<file path="src/rtl/rw_responder_pkg.sv">
// Shared constants for the read/write responder: FSM encoding and command direction.
package rw_pkg;
    localparam logic [1:0] IDLE   = 2'b00;
    localparam logic [1:0] WAITST = 2'b01;
    localparam logic [1:0] ACCESS = 2'b10;
    localparam logic [1:0] ACKH   = 2'b11;

    localparam logic WR = 1'b1;
    localparam logic RD = 1'b0;
endpackage

</file>
<file path="src/rtl/rw_responder_if.sv">
// Requester <-> responder command bus with a 4-phase exec/ack handshake.
interface rw_responder_if #(parameter int DW = 8, parameter int AW = 4);
    logic          exec;
    logic          rd_wr;
    logic [AW-1:0] addr;
    logic [DW-1:0] wdata;
    logic          ack;
    logic [DW-1:0] rdata;
    logic          err;
    logic          busy;

    modport master (output exec, rd_wr, addr, wdata, input  ack, rdata, err, busy);
    modport slave  (input  exec, rd_wr, addr, wdata, output ack, rdata, err, busy);
endinterface

</file>
<file path="src/rtl/rw_responder_regfile.sv">
// DEPTH x DW register array; the registered read port doubles as the bus rdata register.
module rw_regfile #(
    parameter int DW    = 8,
    parameter int AW    = 4,
    parameter int DEPTH = 12
) (
    input  logic          clk,
    input  logic          clr_n,
    input  logic          we,
    input  logic          re,
    input  logic          zero,
    input  logic [AW-1:0] addr,
    input  logic [DW-1:0] wdata,
    output logic [DW-1:0] rdata
);
    logic [DW-1:0] mem [DEPTH];

    always_ff @(posedge clk) begin
        if (!clr_n) begin
            for (int i = 0; i < DEPTH; i++) mem[i] <= '0;
            rdata <= '0;
        end else begin
            if (we) mem[addr] <= wdata;
            // writes and rejected addresses both report zero read data
            if (we || zero) rdata <= '0;
            else if (re)    rdata <= mem[addr];
        end
    end
endmodule

</file>
<file path="src/rtl/rw_responder.sv">
// Command target: captures a request in IDLE, waits WAIT cycles, accesses the array, then holds ack until exec drops.
module rw_responder
    import rw_pkg::*;
#(
    parameter int DW    = 8,
    parameter int AW    = 4,
    parameter int DEPTH = 12,
    parameter int WAIT  = 2
) (
    input  logic           clk,
    input  logic           reset,
    rw_responder_if.slave  bus
);
    logic [1:0]    state;
    logic [3:0]    cnt;
    logic          cmd_wr;
    logic          cmd_err;
    logic [AW-1:0] cmd_addr;
    logic [DW-1:0] cmd_wdata;
    logic          ack_q;
    logic          err_q;
    logic          addr_bad;
    logic          in_access;

    // one extra bit so DEPTH == 2**AW compares correctly
    assign addr_bad  = {1'b0, bus.addr} >= (AW+1)'(DEPTH);
    assign in_access = (state == ACCESS);

    always_ff @(posedge clk) begin
        if (!reset) begin
            state     <= IDLE;
            cnt       <= '0;
            cmd_wr    <= RD;
            cmd_err   <= 1'b0;
            cmd_addr  <= '0;
            cmd_wdata <= '0;
            ack_q     <= 1'b0;
            err_q     <= 1'b0;
        end else begin
            case (state)
                IDLE: if (bus.exec) begin
                    cmd_wr    <= bus.rd_wr;
                    cmd_addr  <= bus.addr;
                    cmd_wdata <= bus.wdata;
                    cmd_err   <= addr_bad;
                    // bad addresses pass through ACCESS without touching the array
                    if (addr_bad || WAIT == 0) state <= ACCESS;
                    else begin
                        state <= WAITST;
                        cnt   <= 4'(WAIT - 1);
                    end
                end
                WAITST: begin
                    if (cnt == 4'd0) state <= ACCESS;
                    else             cnt   <= cnt - 4'd1;
                end
                ACCESS: begin
                    state <= ACKH;
                    ack_q <= 1'b1;
                    err_q <= cmd_err;
                end
                ACKH: if (!bus.exec) begin
                    state <= IDLE;
                    ack_q <= 1'b0;
                    err_q <= 1'b0;
                end
                default: state <= IDLE;
            endcase
        end
    end

    rw_regfile #(.DW(DW), .AW(AW), .DEPTH(DEPTH)) u_regfile (
        .clk   (clk),
        .clr_n (reset),
        .we    (in_access && cmd_wr == WR && !cmd_err),
        .re    (in_access && cmd_wr == RD && !cmd_err),
        .zero  (in_access && cmd_err),
        .addr  (cmd_addr),
        .wdata (cmd_wdata),
        .rdata (bus.rdata)
    );

    assign bus.ack  = ack_q;
    assign bus.err  = err_q;
    assign bus.busy = (state != IDLE);
endmodule

</file>
<file path="src/flat_wrapper.sv">
// flat-port wrapper written by rule: the top's interface ports become plain ports
module rw_responder_flat import rw_pkg::*;
#(
    parameter int DW    = 8,
    parameter int AW    = 4,
    parameter int DEPTH = 12,
    parameter int WAIT  = 2
)
  (clk, reset, bus_exec, bus_rd_wr, bus_addr, bus_wdata, bus_ack, bus_rdata, bus_err, bus_busy);
  rw_responder_if #(.DW(DW), .AW(AW)) bus_i ();
  input  logic clk;
  input  logic reset;
  input wire logic [$bits(bus_i.exec)-1:0] bus_exec;
  input wire logic [$bits(bus_i.rd_wr)-1:0] bus_rd_wr;
  input wire logic [$bits(bus_i.addr)-1:0] bus_addr;
  input wire logic [$bits(bus_i.wdata)-1:0] bus_wdata;
  output wire logic [$bits(bus_i.ack)-1:0] bus_ack;
  output wire logic [$bits(bus_i.rdata)-1:0] bus_rdata;
  output wire logic [$bits(bus_i.err)-1:0] bus_err;
  output wire logic [$bits(bus_i.busy)-1:0] bus_busy;
  assign bus_i.exec = bus_exec;
  assign bus_i.rd_wr = bus_rd_wr;
  assign bus_i.addr = bus_addr;
  assign bus_i.wdata = bus_wdata;
  assign bus_ack = bus_i.ack;
  assign bus_rdata = bus_i.rdata;
  assign bus_err = bus_i.err;
  assign bus_busy = bus_i.busy;
  rw_responder #(.DW(DW), .AW(AW), .DEPTH(DEPTH), .WAIT(WAIT)) u_core (.clk(clk), .reset(reset), .bus(bus_i));
endmodule
</file>
<file path="config.mk">
export PLATFORM = ihp-sg13g2
export DESIGN_NAME = rw_responder_flat
export DESIGN_NICKNAME = d
export VERILOG_FILES = /design/src/rtl/rw_responder_pkg.sv /design/src/rtl/rw_responder_if.sv /design/src/rtl/rw_responder_regfile.sv /design/src/rtl/rw_responder.sv /design/src/flat_wrapper.sv
export SDC_FILE = /design/constraint.sdc
export NUM_CORES = 1
export LEC_CHECK = 0
export BUFFER_PORTS_ARGS = -buffer_cell sg13g2_buf_4
export CELL_PAD_IN_SITES_DETAIL_PLACEMENT = 0
export CELL_PAD_IN_SITES_GLOBAL_PLACEMENT = 1
export CORE_MARGIN = 18
export CORE_UTILIZATION = 35
export DETAILED_ROUTE_END_ITERATION = 10
export PLACE_DENSITY = 0.6
export SYNTH_ARGS = -nofsm -noshare
export SYNTH_HDL_FRONTEND = slang
export SYNTH_SLANG_ARGS = --single-unit
</file>
<file path="constraint.sdc">
create_clock -name clk -period 1.7 [get_ports clk]
set_input_delay 0.51 -clock clk [delete_from_list [all_inputs] [get_ports clk]]
set_output_delay 0.51 -clock clk [all_outputs]
set_load 0.02 [all_outputs]
</file>
==> summary.md <==
| Metric | Value |
|---|---|
| CTS tree | done |
| Largest family of logic cells by synthesized area | multiplexers |
| Peak supply drop | 16.9 mV |
| H-tree Lvls | 5 |
| Worst R2R Setup Slack | 0.30 ns |
| Mean Syn Cell Area | 20.9 sq um |
| Post-cts repair resize count | 0 |
| Skew-Pair Late Insertion Delay | 0.37 ns |
| DRC | 0 |
| Slew @ Worst Pin | 0.363 ns |
| Total grt overflow | 0 |
| Max Root-Sink Buffers | 3 |
| Fraction of layout instances using a drive strength above 1 | 11.7% |
| Count of state elements after synthesis | 158 |
| CP Class | flip-flop to flip-flop |
| Routed wl Metal4 | 199 microns |
| RR Startpoint | u_core.cmd_addr[1] |
| Routed wl Metal3 | 12.1 mm |
| Time the worst path needs with I/O delays and setup | 1.40 ns |
| Hold Path Class | flip-flop to flip-flop |
| Hold buffer count at cts | 0 |
| IO Pins | 27 |
| Post-synthesis mux area share | 23.5% |
| Die footprint | 57500 sq um |
| First-pass GRT wire length | 41.6 mm |
| DP HPWL | 20.0 mm |
| Post-synthesis simple-gate area fraction | 14.9% |
| DRT antenna net count | 0 |
| CP Launch Type | flip-flop |
| Routed vias | 5339 |
| Max Cap Viol | 0 |
| Initial core utilization | 35.7% |
| Worst hold stages | 2 |
| Routed vias/inst | 5.66 |
| Worst r2r dst | u_core.u_regfile.rdata[6] |
| TritonCTS Buffers | 49 |
| Pwr dens | 551 nW/um^2 |
| Final setup vio count | 0 |
| Max frequency | 0.712 GHz |
| Synth-to-Final Area Change | 21.8% |
| Reg area | 7740 sq um |
| Ys flop type | dfrbpq_1 |
| Die Ht | 240 microns |
| Routability cong. | 0.441 |
| Max-slew violations | 0 |
| Failing checks | max-fanout violations |
| Pin count of the biggest net entering global routing | 17 |
| Hold slack | 0.300 ns |
| XOR/XNOR share of the synthesized area | 0% |
| Area of the multi-input gates | 6070 sq um |
| Tapcells | 0 |
| Register area share after synthesis | 53.2% |
| Pleak | 1550 nW |
| Distinct cells, synth | 30 |
| Wire length on Metal2 | 14.5 mm |
| Setup TNS | 0 ns |
| Clock net sink count | 158 |
| Worst Setup End Kind | flip-flop |
| Post-CTS setup buffer count | 0 |
| DRT Pass-1 Iters | 4 |
| Arrival time at the worst endpoint | 1.64 ns |
| Worst Reg2Reg Path Length in Cells | 7 |
| FP Rows | 53 |
| CORE AREA | 40800 sq um |
| Hold Violations, Final | 0 |
| Root buf cell | buf_8 |
| Final Cycle Share | 82.6% |
| RSZ-0062 raised after global routing | no |
| Crit path from | u_core.cmd_addr[1] |
| Worst path required time | 1.93 ns |
| Placed Cells | 892 |
| Final cell count without fillers | 943 |
| Max-fanout violation count | 1 |
| Clk_skew | 0.00481 ns |
| Cells after Synth | 697 |
| Hold endpoint | u_core.cnt[3] |
| # port buffers | 26 |
| Vias in the first global route | 5905 |
| Drt wl/cell | 28.5 microns |
| Initial DRC count | 204 |
| Total track usage | 6.36% |
| Status | complete, but fails checks |
| Mapped cell area | 14500 sq um |
| Die X | 240 microns |
| Final WL | 26.8 mm |
| CP max FO | 8 |
| Fillers | 2408 |
| Warnings, synthesis | 1 |
| Worst hold start | u_core.cnt[3] |
| Nets | 959 |
| Initial antenna violation count | 0 |
| ANT cells | 0 |
| Worst-path clk slew | 0.03 ns |
| Rel. slew slack | 85.5% |
| Complex-gate fraction of the synthesized area | 3.42% |
power by group:
part	switching, mW	internal, mW
combinational	0.283	0.274
sequential	0.0546	5.12
clock	1.24	2.79
total	1.58	8.18
kinds of logic (layout without fill, tap and decap cells):
logic type,count (synthesis),count (layout)
simple gates,238,238
mux,164,164
flops,158,158
buf+inv,88,177
compound gates,48,48
other cells,1,158
metrics by stage:
step / power (mW) / instance area (sq um) / setup WS [ns] / util, %
5_1_grt: 10.1 / 17700 / 0.186 / 43.4
3_5_place_dp: 5.77 / 16200 / 0.0167 / 39.7
6_report: 9.77 / 17700 / 0.295 / 43.4
4_1_cts: 9.82 / 17700 / 0.291 / 43.4
3_3_place_gp: 5.77 / 16200 / 0.0569 / 39.7
2_1_floorplan: 5.58 / 15700 / 0.226 / -
cells in the final DEF (no fill, tap or decap), drive strengths merged:
| cell | Yosys | routed |
|---|---|---|
| nand2 | 44 | 44 |
| nor3 | 2 | 2 |
| mux2 | 142 | 142 |
| a21o | 2 | 2 |
| or3 | 2 | 2 |
| nor4 | 10 | 10 |
| tiehi | 1 | 158 |
| a21oi | 28 | 28 |
| a22oi | 3 | 3 |
| nand4 | 3 | 3 |
| a221oi | 9 | 9 |
| or2 | 1 | 1 |
| dfrbpq | 158 | 158 |
| and4 | 1 | 1 |
| nand2b | 31 | 31 |
| nand3b | 3 | 3 |
| and3 | 4 | 4 |
| inv | 15 | 17 |
| o21ai | 6 | 6 |
| nor2 | 4 | 4 |
| mux4 | 22 | 22 |
| and2 | 115 | 115 |
| buf | 73 | 160 |
| nand3 | 12 | 12 |
| nor2b | 6 | 6 |
cells in the mapped netlist, drive strengths merged, types with 9 or more instances:
cell / count / area share, %
a21oi: 28 / 1.7
mux4: 22 / 5.8
dfrbpq: 158 / 53
mux2: 142 / 18
nand2b: 31 / 2.0
inv: 15 / 0.56
nor4: 10 / 0.90
buf: 73 / 4.4
and2: 115 / 7.2
nand2: 44 / 2.2
a221oi: 9 / 0.90
nand3: 12 / 0.75
worst max-delay path, cell delays in order, from the launching register on:
cell      delay (ns)
dfrbpq_1        0.32
buf_8           0.16
buf_2           0.15
buf_1           0.19
nand2b_1        0.11
a21oi_1         0.07
nor4_1          0.16
a221oi_1        0.10
worst max-delay path by stage:
| stage | end | slack [ns] | depth (start not counted) |
|---|---|---|---|
| 2_1_floorplan | u_core.u_regfile.mem[15][0] | 0.23 | 6 |
| 3_3_place_gp | u_core.u_regfile.mem[8][3] | 0.06 | 7 |
| 3_5_place_dp | u_core.u_regfile.mem[10][3] | 0.02 | 7 |
| 4_1_cts | u_core.u_regfile.rdata[6] | 0.29 | 7 |
| 5_1_grt | u_core.u_regfile.rdata[2] | 0.19 | 7 |
| 6_report | u_core.u_regfile.rdata[6] | 0.30 | 7 |
flip-flops by register name, indices dropped and copies added (netlist names):
name,count
u_core.cmd_wdata,8
u_core.cmd_wr,1
u_core.cmd_err,1
u_core.state,2
u_core.cnt,4
u_core.bus.err,1
u_core.cmd_addr,4
u_core.bus.ack,1
u_core.u_regfile.mem,128
u_core.u_regfile.rdata,8
layout make-up:
cell class                      instances  share of cell area, %
Clock buffer                           49                   8.49
Clock inverter                          2                 0.0615
Sequential cell                       158                   43.7
Inverter                               15                  0.461
Multi-Input combinational cell        450                   34.3
Tie cell                              158                   6.47
Timing Repair Buffer                  111                   6.54
layer usage:
layer | global-route usage, % | up-vias | share of wire (%)
Metal2 | 15.3 | 2433 | 54
Metal3 | 10.6 | 43 | 45
Metal1 | - | 2863 | -
Metal5 | 0 | - | 0
Metal4 | 0 | 0 | 0.74
(Power assumes the default switching activity.)
